File: config.mk
export PLATFORM = ihp-sg13g2
export DESIGN_NAME = regfile_wb_arbiter
export DESIGN_NICKNAME = d
export VERILOG_FILES = /design/src/rtl/regfile_wb_arbiter.sv
export SDC_FILE = /design/constraint.sdc
export NUM_CORES = 1
export LEC_CHECK = 0
export BUFFER_PORTS_ARGS = -buffer_cell sg13g2_buf_2
export CAP_MARGIN = 10
export CORE_AREA = 18 18 100 103
export DETAILED_ROUTE_END_ITERATION = 16
export DIE_AREA = 0 0 118 121
export GPL_TIMING_DRIVEN = 0
export PLACE_DENSITY_LB_ADDON = 0.2
export SETUP_SLACK_MARGIN = 0.05
export SLEW_MARGIN = 10
export SYNTH_ARGS = -nofsm -noshare
export SYNTH_HDL_FRONTEND = slang
export SYNTH_SLANG_ARGS = --single-unit
File: constraint.sdc
create_clock -name clk -period 0.8 [get_ports clk]
set_input_delay 0.12 -clock clk [delete_from_list [all_inputs] [get_ports clk]]
set_output_delay 0.12 -clock clk [all_outputs]
set_load 0.02 [all_outputs]
File: src/rtl/regfile_wb_arbiter.sv
// Round-robin arbiter sharing the regfile write port between writeback sources.
// Define REGFILE_WB_SCOREBOARD_EN to add the in-flight register scoreboard.
module regfile_wb_arbiter #(
  parameter int NUM_REQ = 2,
  parameter int DATA_W  = 32,
  parameter int ADDR_W  = 5
) (
  input  logic                      clk,
  input  logic                      rst,
  input  logic [NUM_REQ-1:0]        req_valid,
  input  logic [NUM_REQ*ADDR_W-1:0] req_dest,
  input  logic [NUM_REQ*DATA_W-1:0] req_data,
  output logic [NUM_REQ-1:0]        req_ready,
  output logic                      rf_load,
  output logic [ADDR_W-1:0]         rf_dest,
  output logic [DATA_W-1:0]         rf_in,
  input  logic                      alloc_valid,
  input  logic [ADDR_W-1:0]         alloc_dest,
  input  logic                      flush,
  output logic [2**ADDR_W-1:0]      busy_vec
);

  localparam int PTR_W = (NUM_REQ > 1) ? $clog2(NUM_REQ) : 1;
  localparam logic [PTR_W:0] NREQ_W = (PTR_W+1)'(NUM_REQ);
  localparam logic [PTR_W-1:0] LAST = PTR_W'(NUM_REQ - 1);

  logic [PTR_W-1:0] rr_ptr;
  logic [PTR_W-1:0] gnt_idx;
  logic             gnt_found;
  logic [PTR_W:0]   sum;
  logic [PTR_W-1:0] idx;

  // Search from rr_ptr, wrapping by compare so odd NUM_REQ works.
  always_comb begin
    gnt_found = 1'b0;
    gnt_idx   = '0;
    sum       = '0;
    idx       = '0;
    for (int k = 0; k < NUM_REQ; k++) begin
      sum = {1'b0, rr_ptr} + (PTR_W+1)'(k);
      if (sum >= NREQ_W)
        sum = sum - NREQ_W;
      idx = sum[PTR_W-1:0];
      if (!gnt_found && req_valid[idx]) begin
        gnt_found = 1'b1;
        gnt_idx   = idx;
      end
    end
    if (rst)
      gnt_found = 1'b0;
  end

  always_comb begin
    req_ready = '0;
    rf_load   = 1'b0;
    rf_dest   = '0;
    rf_in     = '0;
    if (gnt_found) begin
      req_ready[gnt_idx] = 1'b1;
      rf_load = 1'b1;
      rf_dest = req_dest[gnt_idx*ADDR_W +: ADDR_W];
      rf_in   = req_data[gnt_idx*DATA_W +: DATA_W];
    end
  end

  always_ff @(posedge clk) begin
    if (rst)
      rr_ptr <= '0;
    else if (gnt_found)
      rr_ptr <= (gnt_idx == LAST) ? '0 : gnt_idx + 1'b1;
  end

`ifdef REGFILE_WB_SCOREBOARD_EN
  logic [2**ADDR_W-1:0] busy_q;
  logic [2**ADDR_W-1:0] busy_d;

  // Alloc is applied after the clear so a new producer wins.
  always_comb begin
    busy_d = busy_q;
    if (flush) begin
      busy_d = '0;
    end else begin
      if (rf_load)
        busy_d[rf_dest] = 1'b0;
      if (alloc_valid && alloc_dest != '0)
        busy_d[alloc_dest] = 1'b1;
    end
    busy_d[0] = 1'b0;
  end

  always_ff @(posedge clk) begin
    if (rst)
      busy_q <= '0;
    else
      busy_q <= busy_d;
  end

  assign busy_vec = busy_q;
`else
  logic unused_sb;
  assign unused_sb = ^{alloc_valid, alloc_dest, flush};
  assign busy_vec  = '0;
`endif

endmodule

# After elaboration in Yosys (flattened, before gate mapping)
# Cells that the tools add are included.
[classes]
n_addsub = 4
n_lt_le_gt_ge = 6
reduce_logical = 3
n_mux = 18
multipliers = 1
n_shift = 2
[op_table]
columns = ["op", "count"]
rows = [
  ["variable part select 64 x 7 -> 32 bit", 1],
  ["two-way mux 32 bit", 1],
  ["two-way mux 1 bit", 14],
  ["variable part select 10 x 5 -> 5 bit", 1],
  ["< comparator 1 x 2 -> 1 bit, second input constant", 3],
  ["two-way mux 5 bit", 1],
  ["multiplier 1 x 3 -> 4 bit, second input constant", 1],
  ["adder 1 x 1 -> 2 bit, second input constant", 1],
  ["greater-or-equal comparator 1 x 2 -> 1 bit, second input constant", 1],
  ["greater-or-equal comparator 2 bit, second input constant", 1],
  ["logical AND 1 bit", 2],
  ["two-way mux 2 bit", 1],
  ["subtractor 1 bit, second input constant", 2],
  ["adder 1 bit, second input constant", 1],
  ["demux 1 bit (select 1 bit)", 1],
  ["greater-or-equal comparator 1 bit, second input constant", 1],
  ["zero test 1 bit", 1],
]
[word_totals]
wordCells = 35
out_inout_bits = 72
in_bits = 85
reg_bits = 1

# Logic depth before layout (Yosys ltp)
# Gate-level depths: netlist of run 1.
[depth]
depth_word = 13
ltp_mapped = 5
depth_no_buf = 3

# Worst setup path before layout of run 1
# Ideal clock, no wire load.
[synth_path]
path_kind = "flip-flop to output port"
start = "register rr_ptr"
end = "output port rf_dest[1]"
t_arrival_ps = 656
path_slack_ps = 24
stages_incl_launch_ff = 5
path_buffers = 2
t_required_ps = 680
path_cell_list = "dfrbpq_1 > o21ai_1 > buf_4 > buf_8 > o21ai_1"
[synth_via]
elab_chain_cells = 11
word_cells_on_any_way = 21
classes_between = "add/sub: 3; mul: 1; order compare: 2; shift: 1; mux: 12; reduce/logical: 2"
[synth_rtl]
columns = ["item", "line", "text"]
rows = [
  ["from (decl)", "27", "logic [PTR_W-1:0] rr_ptr;"],
  ["from (signal assigned)", "70", "rr_ptr <= (gnt_idx == LAST) ? '0 : gnt_idx + 1'b1;"],
  ["greater-or-equal comparator 1 x 2 -> 1 bit / subtractor 1 bit (equally long branches)", "41, 42", ""],
  ["two-way mux 1 bit", "41", "if (sum >= NREQ_W)"],
  ["two-way mux 1 bit (implied by the code) (2 in series)", "44", "if (!gnt_found && req_valid[idx]) begin"],
  ["two-way mux 1 bit", "44", ""],
  ["zero test 1 bit", "44", ""],
  ["logical AND 1 bit", "44", ""],
  ["two-way mux 1 bit", "44", ""],
  ["multiplier 1 x 3 -> 4 bit", "61", "rf_dest = req_dest[gnt_idx*ADDR_W +: ADDR_W];"],
  ["variable part select 10 x 5 -> 5 bit", "61", ""],
  ["two-way mux 5 bit (*)", "58", "if (gnt_found) begin"],
  ["to (decl)", "15", "output logic [ADDR_W-1:0] rf_dest,"],
]
# Mark *: on every way between the ends. The rest lies on a longest branch, timed or not. The select of a mux whose other input is x is not followed.

# Worst setup path in the final report of run 1
[layout_path]
start = "input port req_valid[0]"
end = "output port rf_in[21]"
[layout_via]
elab_chain_cells = 8
word_cells_on_any_way = 13
classes_between = "shift: 1; mux: 10; reduce/logical: 2"
[layout_rtl]
columns = ["item", "line", "text"]
rows = [
  ["from (decl)", "10", "input logic [NUM_REQ-1:0] req_valid,"],
  ["two-way mux 1 bit (implied by the code) (2 in series)", "44", ""],
  ["two-way mux 1 bit", "44", ""],
  ["zero test 1 bit", "44", ""],
  ["logical AND 1 bit", "44", ""],
  ["two-way mux 1 bit", "44", ""],
  ["variable part select 64 x 7 -> 32 bit / two-way mux 1 bit (equally long branches)", "62, 49", ""],
  ["two-way mux 32 bit (*)", "58", ""],
  ["to (decl)", "16", "output logic [DATA_W-1:0] rf_in,"],
]
# Marks and branches as above.

==> summary.md, run 1 <==
| Metric | Value |
|---|---|
| Power drawn by the sequential cells | `76.0 uW` |
| Antenna fix cells | `0` |
| CP Max Fanout | `8` |
| DIE WIDTH | `118 um` |
| Hold Vio Cnt, Final | `0` |
| Number of max-fanout violations in the final report | `0` |
| Worst-skew pair later-pin latency | `0 ps` |
| Tap cells | `0` |
| Io pins | `157` |
| Routability congestion estimate from global placement | `0.547` |
| Grt total ovfl | `0` |
| Layout cell share with drive strength beyond 1 | `47.1%` |
| Library cell occupying the most area in the post-synthesis netlist | `sg13g2_nand4_1` |
| Flip-flop count of the largest register after layout | `1` |
| Final setup violating endpoints | `40` |
| Number of remaining DRC errors | `0` |
| Count of routing violations after the opening detailed-route iteration | `42` |
| Most numerous cell in the Yosys netlist | `sg13g2_o21ai_1` |
| Cell Pwr Density | `247 mW/mm2` |
| Sequential element share of the synthesized area | `3.03%` |
| # Max-Cap Violations | `0` |
| Top cells by area in the synthesized netlist | `sg13g2_nand4_1 (25%), sg13g2_o21ai_1 (22%), sg13g2_buf_1 (17%)` |
| Proportion of power drawn by flip-flops and latches | `7.7%` |
| Largest registers | `rr_ptr (1)` |
| Detailed-route wire length per cell | `23.3 um` |
| Total GRT Usage | `7.64%` |
| Maximum resistive drop on vdd | `1.97 mV` |
| Detailed-routing iteration count for the pre-antenna-repair pass | `4` |
| Pin count of the biggest net entering global routing | `9` |
| Crit path launch type | `input port` |
| Core area | `0.00679 mm2` |
| Slew of the pin with the lowest slew margin | `127 ps` |
| Number of instances in the synthesized netlist | `176` |
| Unrepaired setup endpoints after global routing | `true` |
| Setup TNS | `-4520 ps` |
| Dpl hpwl | `7040 um` |
| Fill cell instance count of the final layout | `410` |
| Final non-filler cell total | `359` |
| Required time worst endpoint | `680 ps` |
| Final net count | `446` |
| Clock-pin slew of the registers on the worst-case setup and hold paths | `0 ps` |
| Residual antenna-violating net count after detailed routing | `0` |
| Failing checks | `negative setup slack` |
| Worst Path Arrival | `840 ps` |
| Total wirelength of the detailed-routed design | `8380 um` |
| Type of element capturing the critical path | `output pin` |
| Total via count after detailed routing | `1697` |
| Dominant register cell in the synthesized netlist | `sg13g2_dfrbpq_1` |
| Most flop-heavy register | `rr_ptr` |
| Syn Area/Cell | `9.18 um2` |
| Worst Setup Path Type | `in2out` |
| Total leakage power | `0.212 uW` |
| Port Buffers | `117` |
| Switching fraction of total power | `42.2%` |
| Minimum clock period | `958 ps` |
| Yosys warns | `1` |
| Wire length of the first global-routing pass | `12300 um` |
| Floorplan die height | `121 um` |
| Worst-case setup margin in the final layout | `-158 ps` |
| Headroom to the max-slew limit | `94.9%` |
| Yosys top cell area share | `24.9%` |
| Share of total power in combinational logic | `92.3%` |
| Internal Pwr Total | `574 uW` |
| Via-to-Cell Ratio | `4.73` |
| Instance count after placement with tap cells included | `344` |
| Peak clock frequency supported by timing | `1040 MHz` |
| Area overhead of the layout relative to synthesis | `149%` |
| Max Slew Vio Count | `0` |
| Via count of the first global-routing pass | `1780` |
| Post-synthesis register bit count | `1` |
| Final worst clock skew | `0 ps` |
| Comb. pwr | `916 uW` |
| Run status | `finished with violations` |
| Reported net switching power | `419 uW` |
| Most frequent cells after synthesis | `sg13g2_o21ai_1 (39), sg13g2_buf_1 (38), sg13g2_nand2_1 (38)` |
| Fraction of the cycle the final worst path needs | `120%` |
| Starting utilization of the core area | `23.8%` |
| Top contributor to total power | `combinational cells` |
| Post-synth cell types | `15` |
| Floorplan die area | `0.0143 mm2` |
| Mapped Area | `0.00161 mm2` |
| Number of cell rows | `22` |
| Post-Route Hold Slack | `364 ps` |
| Hold/Removal Path Class | `in2reg` |
| Hold bufs inserted after CTS | `0` |
| Antenna violations before repair | `0` |
==> repair_timing <==
| item | in CTS | in global routing |
|---|---|---|
| resized for setup | 96 | 3 |
| hold endpoints to repair | 0 | 0 |
| pin swaps | 34 | 16 |
| setup endpoints to repair | 40 | 40 |
| setup buffers | 14 | 1 |
==> cells in the final DEF (no fill, tap or decap) <==
| cell | n |
|---|---|
| sg13g2_nand2_2 | 8 |
| sg13g2_buf_8 | 15 |
| sg13g2_nor2_1 | 1 |
| sg13g2_and3_1 | 1 |
| sg13g2_nor2_2 | 1 |
| sg13g2_buf_1 | 47 |
| sg13g2_buf_2 | 121 |
| sg13g2_inv_1 | 1 |
| sg13g2_tiehi | 1 |
| sg13g2_buf_16 | 16 |
| sg13g2_dfrbpq_2 | 1 |
| sg13g2_buf_4 | 5 |
| sg13g2_nand4_1 | 37 |
| sg13g2_o21ai_1 | 39 |
| sg13g2_nand2_1 | 30 |
| sg13g2_tielo | 32 |
| sg13g2_inv_8 | 2 |
| sg13g2_a21oi_1 | 1 |
==> metal layers <==
metal / GRT usage, % / routed length [um] / vias up
Metal1: - / - / 930
Metal3: 11.4 / 3520 / 26
Metal5: 0 / 0 / -
Metal2: 20.4 / 4740 / 741
Metal4: 0 / 109 / 0
==> worst paths after layout <==
| kind | start | end | slack [ps] | depth (start not counted) |
|---|---|---|---|---|
| max | req_valid[0] | rf_in[21] | -160 | 9 |
| min | rst | rr_ptr | 360 | 3 |
| max reg2reg | rr_ptr | rr_ptr | -40 | 8 |
| min reg2reg | rr_ptr | rr_ptr | 410 | 3 |
==> layout make-up <==
cell class	count	area, um2	share of cell area [%]
Tie cell	33	240	5.95
Buffer	52	673	16.7
Inverter	3	41.7	1.04
Sequential cell	1	50.8	1.26
Multi-Input combinational cell	118	1100	27.4
Timing Repair Buffer	152	1920	47.7
==> critical path, cell delays in order <==
cell            delay, ps
sg13g2_buf_16          50
sg13g2_inv_8           20
sg13g2_o21ai_1        120
sg13g2_buf_4          140
sg13g2_buf_16          80
sg13g2_buf_16          70
sg13g2_buf_16          70
sg13g2_o21ai_1         60
sg13g2_buf_2          110
==> per-stage QoR <==
stage,util [%],total power [uW],area (um2),setup WS [ps]
CTS,59.0,976,4000,-139
global route,59.3,1060,4020,-203
finish,59.3,992,4020,-158
detailed placement,44.9,719,3050,-559
global placement,42.8,689,2900,-127
floorplan,-,431,1840,35.2
==> power groups by stage <==
stage | Clock (uW) | Sequential (uW) | Combinational, uW
5_1_grt | 0 | 76.4 | 981
4_1_cts | 0 | 75.5 | 901
3_5_place_dp | 0 | 74.0 | 645
3_3_place_gp | 0 | 74.1 | 615
2_1_floorplan | 0 | 73.7 | 357
==> kinds of logic after synthesis <==
kind of cell	count (synthesis)	synth area share (%)
AOI/OAI and AO/OA	40	22.5
buffers and inverters	55	29.9
DFF	1	3.03
other	2	0.899
and+or+nand+nor	78	43.7
No activity file was read; power rests on OpenSTA's default activity.
==> run 2, diff against run 1 <==
Settings changed: REMOVE_ABC_BUFFERS from default to 1.
==> summary.md, run 2 (synthesis results as in run 1) <==
| Metric | Value |
|---|---|
| Detailed-routing iteration count for the pre-antenna-repair pass | `4 (unchanged)` |
| Via count of the first global-routing pass | `1575 (-12%)` |
| Fill cell instance count of the final layout | `475 (+16%)` |
| Largest registers | `rr_ptr (1)` |
| Cell Pwr Density | `248 mW/mm2 (+0.53%)` |
| Area overhead of the layout relative to synthesis | `88.1%` |
| Max Slew Vio Count | `0 (unchanged)` |
| Number of max-fanout violations in the final report | `0 (unchanged)` |
| Clock-pin slew of the registers on the worst-case setup and hold paths | `0 ps (unchanged)` |
| Worst Path Arrival | `870 ps (+30 ps)` |
| Proportion of power drawn by flip-flops and latches | `9.9% (+2.2 points)` |
| Routability congestion estimate from global placement | `0.559 (+2.2%)` |
| Via-to-Cell Ratio | `4.77 (+0.95%)` |
| Starting utilization of the core area | `23.8% (unchanged)` |
| Run status | `finished with violations` |
| Metal4 usage in global routing | `0% (unchanged)` |
| Cell with the largest stage delay on the worst path | `sg13g2_buf_2` |
| DIE WIDTH | `118 um (unchanged)` |
| Number of cell rows | `22 (unchanged)` |
| Total via count after detailed routing | `1465 (-14%)` |
| Internal Pwr Total | `387 uW (-33%)` |
| Port Buffers | `117 (unchanged)` |
| Headroom to the max-slew limit | `94.3% (-0.61 points)` |
| Wire length of the first global-routing pass | `10900 um (-11%)` |
| Slew of the pin with the lowest slew margin | `142 ps (+15.2 ps)` |
| Peak clock frequency supported by timing | `1010 MHz (-2.9%)` |
| Antenna violations before repair | `0 (unchanged)` |
| Most flop-heavy register | `rr_ptr` |
| Type of element capturing the critical path | `output pin` |
| Floorplan die height | `121 um (unchanged)` |
| Hold bufs inserted after CTS | `0 (unchanged)` |
| Io pins | `157 (unchanged)` |
| Minimum clock period | `986 ps (+28.1 ps)` |
| Endpoint of the most critical register-to-register path | `rr_ptr` |
| Count of routing violations after the opening detailed-route iteration | `79 (+88%)` |
| CP Max Fanout | `8 (unchanged)` |
| # Max-Cap Violations | `0 (unchanged)` |
| Grt total ovfl | `0 (unchanged)` |
| Global Route Metal2 Usage | `18.3% (-2.1 points)` |
| Antenna fix cells | `0 (unchanged)` |
| Unrepaired setup endpoints after global routing | `true` |
| Total wirelength of the detailed-routed design | `7660 um (-8.6%)` |
| Final net count | `394 (-12%)` |
| Required time worst endpoint | `680 ps (about the same)` |
| Final worst clock skew | `0 ps (unchanged)` |
| Tap cells | `0 (unchanged)` |
| Fraction of the cycle the final worst path needs | `123% (+3.5 points)` |
| Power drawn by the sequential cells | `74.3 uW (-2%)` |
| Top contributor to total power | `combinational cells` |
| Most used cells in the layout excluding fill and tap cells | `sg13g2_buf_2 (126), sg13g2_o21ai_1 (39), sg13g2_nand2_1 (38), sg13g2_nand4_1 (37), sg13g2_tielo (32)` |
| Maximum resistive drop on vdd | `1.29 mV (-35%)` |
| Reported net switching power | `366 uW (-13%)` |
| Length in cells of the worst reg-to-reg path | `5 (-3)` |
| Leading cell type in the layout, fill and taps excluded | `sg13g2_buf_2` |
| Pin count of the biggest net entering global routing | `9 (unchanged)` |
| Hold/Removal Path Class | `in2reg` |
| Switching fraction of total power | `48.6% (+6.4 points)` |
| Worst r2r src | `rr_ptr` |
| Layout cell share with drive strength beyond 1 | `48.5% (+1.5 points)` |
| Failing checks | `negative setup slack` |
| Core area | `0.00679 mm2 (unchanged)` |
| Detailed-route wire length per cell | `24.9 um (+6.9%)` |
| Cell seen most often among critical-path stages | `sg13g2_buf_16` |
| Global-route track usage on Metal3 | `10.0% (-1.4 points)` |
| Layout Utilization | `44.8% (-15 points)` |
| Ordered list of cells on the worst path | `buf_16 > buf_16 > buf_16 > inv_8 > o21ai_1 > buf_2 > buf_8 > o21ai_1 > buf_2` |
| Crit path launch type | `input port` |
| Hold Vio Cnt, Final | `0 (unchanged)` |
| Number of remaining DRC errors | `0 (unchanged)` |
| Total leakage power | `0.251 uW (+18%)` |
| Pwr Total | `753 uW (-24%)` |
| Stage delay of the slowest cell on the critical path | `150 ps (about the same)` |
| Final setup violating endpoints | `39 (-2.5%)` |
| Capture endpoint of the worst hold path | `rr_ptr` |
| Number of cells on the worst hold path | `2 (-1)` |
| Residual antenna-violating net count after detailed routing | `0 (unchanged)` |
| Total GRT Usage | `6.78% (-0.86 points)` |
| Comb. pwr | `678 uW (-26%)` |
| Flip-flop count of the largest register after layout | `1 (unchanged)` |
| Register-to-Register Setup Slack | `60 ps (+100 ps)` |
| Worst-case setup margin in the final layout | `-186 ps (-28.1 ps)` |
| Share of total power in combinational logic | `90.1% (-2.2 points)` |
| Post-Route Hold Slack | `272 ps (-92.3 ps)` |
| Floorplan die area | `0.0143 mm2 (unchanged)` |
| Dpl hpwl | `6730 um (-4.4%)` |
| Most utilized layer in the global route result | `Metal2` |
| Worst Setup Path Type | `in2out` |
| Min-Delay Startpoint | `rst` |
| Worst-skew pair later-pin latency | `0 ps (unchanged)` |
## run 2: how the worst max path moves through the flow
stage                      start          to  depth (start not counted)
CTS                 req_valid[0]    rf_in[2]                          9
finish              req_valid[0]    rf_in[6]                          9
floorplan                 rr_ptr  rf_dest[0]                          2
global placement    req_valid[0]    rf_in[0]                          5
detailed placement  req_valid[0]    rf_in[2]                          9
global route        req_valid[0]   rf_in[22]                          9
## run 2: critical path: cells and delay by family
family / cells / cell delay (ps)
AO/OA/AOI/OAI: 2 / 190
buffers and inverters: 7 / 550
## run 2: per-layer routing
layer	routed length [um]	part of all wire (%)
Metal5	0	0
Metal4	65	0.85
Metal3	3100	40
Metal2	4490	59
## run 2: layout make-up
cell class / count / area (um2) / area share (%)
Tie cell: 33 / 240 / 7.89
Sequential cell: 1 / 49.0 / 1.61
Multi-Input combinational cell: 118 / 1070 / 35.2
Timing Repair Buffer: 152 / 1650 / 54.3
Inverter: 3 / 30.8 / 1.02
## run 2: timing repair
action / CTS / global route
resized for setup: 54 / 10
setup buffers: 7 / 0
pin swaps: 28 / 6
endpoints found under the setup margin: 41 / 40
## run 2: power by group through the flow
stage | registers [uW] | clock network (uW) | logic, uW
5_1_grt | 74.7 | 0 | 736
4_1_cts | 74.2 | 0 | 663
3_5_place_dp | 74.1 | 0 | 575
3_3_place_gp | 74.2 | 0 | 542
2_1_floorplan | 73.7 | 0 | 271
## run 2: metrics by stage
step | setup WS (ps) | instance area, um2 | std cells | setup TNS, ps
floorplan | -853 | 1380 | 155 | -32800
global placement | -1770 | 2440 | 272 | -68000
detailed placement | -689 | 2650 | 301 | -22900
CTS | -219 | 2980 | 307 | -7350
global route | -240 | 3040 | 307 | -7750
finish | -186 | 3040 | 307 | -5730
==> run 3, diff against run 2 <==
Settings changed: CORE_AREA 18 18 100 103 to 18 18 96 107, DIE_AREA 0 0 118 121 to 0 0 114 125.
==> summary.md, run 3 (synthesis results as in run 1) <==
| Metric | Value |
|---|---|
| Crit path launch type | `input port` |
| Detailed-route wire length per cell | `25.3 um (+1.5%)` |
| Worst r2r src | `rr_ptr` |
| Final worst clock skew | `0 ps (unchanged)` |
| Worst Path Arrival | `900 ps (+30 ps)` |
| Worst Setup Path Type | `in2out` |
| Residual antenna-violating net count after detailed routing | `0 (unchanged)` |
| Unrepaired setup endpoints after global routing | `true` |
| Maximum resistive drop on vdd | `4.78 mV (+270%)` |
| Worst Setup SP | `req_valid[0]` |
| Total GRT Usage | `7.18% (+0.40 points)` |
| Peak clock frequency supported by timing | `978 MHz (-3.5%)` |
| Pin count of the biggest net entering global routing | `9 (unchanged)` |
| Reported net switching power | `383 uW (+4.8%)` |
| Setup slack at placement | `-662 ps (+27.0 ps)` |
| Comb. pwr | `717 uW (+5.8%)` |
| Floorplan die height | `125 um (+3.3%)` |
| Length of routed wiring on Metal2 | `4360 um (-2.9%)` |
| Slew of the pin with the lowest slew margin | `167 ps (+24.9 ps)` |
| Number of remaining DRC errors | `0 (unchanged)` |
| Number of max-fanout violations in the final report | `0 (unchanged)` |
| Largest registers | `rr_ptr (1)` |
| Floorplan die area | `0.0143 mm2 (-0.20%)` |
| Worst-skew pair later-pin latency | `0 ps (unchanged)` |
| Port Buffers | `117 (unchanged)` |
| Share of total power in combinational logic | `90.4% (+0.3 points)` |
| Grt total ovfl | `0 (unchanged)` |
| Wire length on Metal3 | `3550 um (+14%)` |
| Failing checks | `negative setup slack` |
| DIE WIDTH | `114 um (-3.4%)` |
| Clock-pin slew of the registers on the worst-case setup and hold paths | `0 ps (unchanged)` |
| Required time worst endpoint | `680 ps (about the same)` |
| Pwr Total | `793 uW (+5.3%)` |
| Io pins | `157 (unchanged)` |
| Max Slew Vio Count | `0 (unchanged)` |
| Headroom to the max-slew limit | `93.3% (-0.99 points)` |
| Layout cell share with drive strength beyond 1 | `47.3% (-1.2 points)` |
| Cell Pwr Density | `250 mW/mm2 (+1.0%)` |
| Power drawn by the sequential cells | `76.0 uW (+2%)` |
| Final net count | `402 (+2.0%)` |
| # Max-Cap Violations | `0 (unchanged)` |
| Via-to-Cell Ratio | `4.86 (+1.8%)` |
| Worst-case setup margin in the final layout | `-222 ps (-36.2 ps)` |
| Hold/Removal Path Class | `in2reg` |
| Minimum clock period | `1020 ps (+36.2 ps)` |
| Routability congestion estimate from global placement | `0.590 (+5.6%)` |
| Setup TNS | `-7960 ps (-2230 ps)` |
| Area taken by flip-flops and latches | `50.8 um2 (+3.7%)` |
| Leading cell type in the layout, fill and taps excluded | `sg13g2_buf_2` |
| Final setup violating endpoints | `38 (-2.6%)` |
| Total wirelength of the detailed-routed design | `7980 um (+4.2%)` |
| Type of element capturing the critical path | `output pin` |
| Switching fraction of total power | `48.3% (-0.27 points)` |
| Most used cells in the layout excluding fill and tap cells | `sg13g2_buf_2 (127), sg13g2_o21ai_1 (39), sg13g2_nand2_1 (37), sg13g2_nand4_1 (37), sg13g2_tielo (32)` |
| Core area | `0.00676 mm2 (-0.37%)` |
| Total leakage power | `0.247 uW (-1.6%)` |
| Proportion of power drawn by flip-flops and latches | `9.6% (-0.3 points)` |
| Total via count after detailed routing | `1530 (+4.4%)` |
| Internal Pwr Total | `410 uW (+5.9%)` |
| Detailed-routing iteration count for the pre-antenna-repair pass | `4 (unchanged)` |
| Instance count after placement with tap cells included | `302 (+0.33%)` |
| Antenna violations before repair | `0 (unchanged)` |
| Tap cells | `0 (unchanged)` |
| Number of cell rows | `23 (+4.5%)` |
| Combined area of the multi-input logic cells | `0.00108 mm2 (+0.68%)` |
| Dpl hpwl | `6800 um (+1.0%)` |
| Min-Delay Startpoint | `rst` |
| Via count of the first global-routing pass | `1651 (+4.8%)` |
| Flip-flop count of the largest register after layout | `1 (unchanged)` |
| Hold bufs inserted after CTS | `0 (unchanged)` |
| Count of routing violations after the opening detailed-route iteration | `82 (+3.8%)` |
| CP Max Fanout | `8 (unchanged)` |
| Antenna fix cells | `0 (unchanged)` |
| Area overhead of the layout relative to synthesis | `96.2%` |
| Top Layer Used | `Metal5` |
| Wire length of the first global-routing pass | `11600 um (+5.9%)` |
| Hold Vio Cnt, Final | `0 (unchanged)` |
| Fraction of the cycle the final worst path needs | `128% (+4.5 points)` |
| Fill cell instance count of the final layout | `450 (-5.3%)` |
| Run status | `finished with violations` |
| Sum of Metal4 wire segment lengths after detailed routing | `51 um (-22%)` |
| Top contributor to total power | `combinational cells` |
| Starting utilization of the core area | `23.9% (+0.089 points)` |
| Most flop-heavy register | `rr_ptr` |
| Final non-filler cell total | `315 (+2.6%)` |
[run 3: cell count changes in the layout (fill, tap and decap cells not counted), sizes merged]
cell / change
buf: +8
[run 3: stage by stage]
stage / utilization [%] / hold slack, ps / area (um2)
2_1_floorplan: - / 176 / 1380
3_3_place_gp: 36.1 / 272 / 2440
3_5_place_dp: 39.3 / 274 / 2660
4_1_cts: 45.2 / 279 / 3050
5_1_grt: 46.9 / 260 / 3170
6_report: 46.9 / 252 / 3170
[run 3: final timing paths]
path	cells past startpoint	slack [ps]	end
setup / recovery	9	-220	rf_in[29]
setup reg to reg	5	160	rr_ptr
hold / removal	2	250	rr_ptr
hold reg to reg	2	340	rr_ptr
[run 3: metal layers]
metal | track usage [%] | vias to the layer above
Metal3 | 11.4 | 17
Metal5 | 0 | -
Metal2 | 17.9 | 665
Metal4 | 0 | 4
Metal1 | - | 844
[run 3: layout make-up]
type	count	share of cell area (%)
Sequential cell	1	1.60
Tie cell	33	7.56
Timing Repair Buffer	160	55.6
Multi-Input combinational cell	118	34.0
Inverter	3	1.32
[run 3: what timing repair did]
item / CTS / global route
pin swaps: 35 / 5
setup buffers: 9 / 4
endpoints found under the setup margin: 41 / 40
gates resized for setup: 55 / 11
hold endpoints to repair: 0 / 0
[run 3: power by group through the flow]
stage	logic (uW)	clock network, uW	registers (uW)
after floorplan	271	0	73.7
after global placement	542	0	74.0
after detailed placement	576	0	74.1
after CTS	684	0	74.2
after global routing	776	0	76.3
[run 3: critical path, cell delays in order]
cell and delay (ps):
sg13g2_buf_16 50, sg13g2_buf_16 60, sg13g2_buf_16 60, sg13g2_inv_8 20, sg13g2_o21ai_1 150, sg13g2_buf_2 170
sg13g2_buf_8 100, sg13g2_o21ai_1 60, sg13g2_buf_2 110
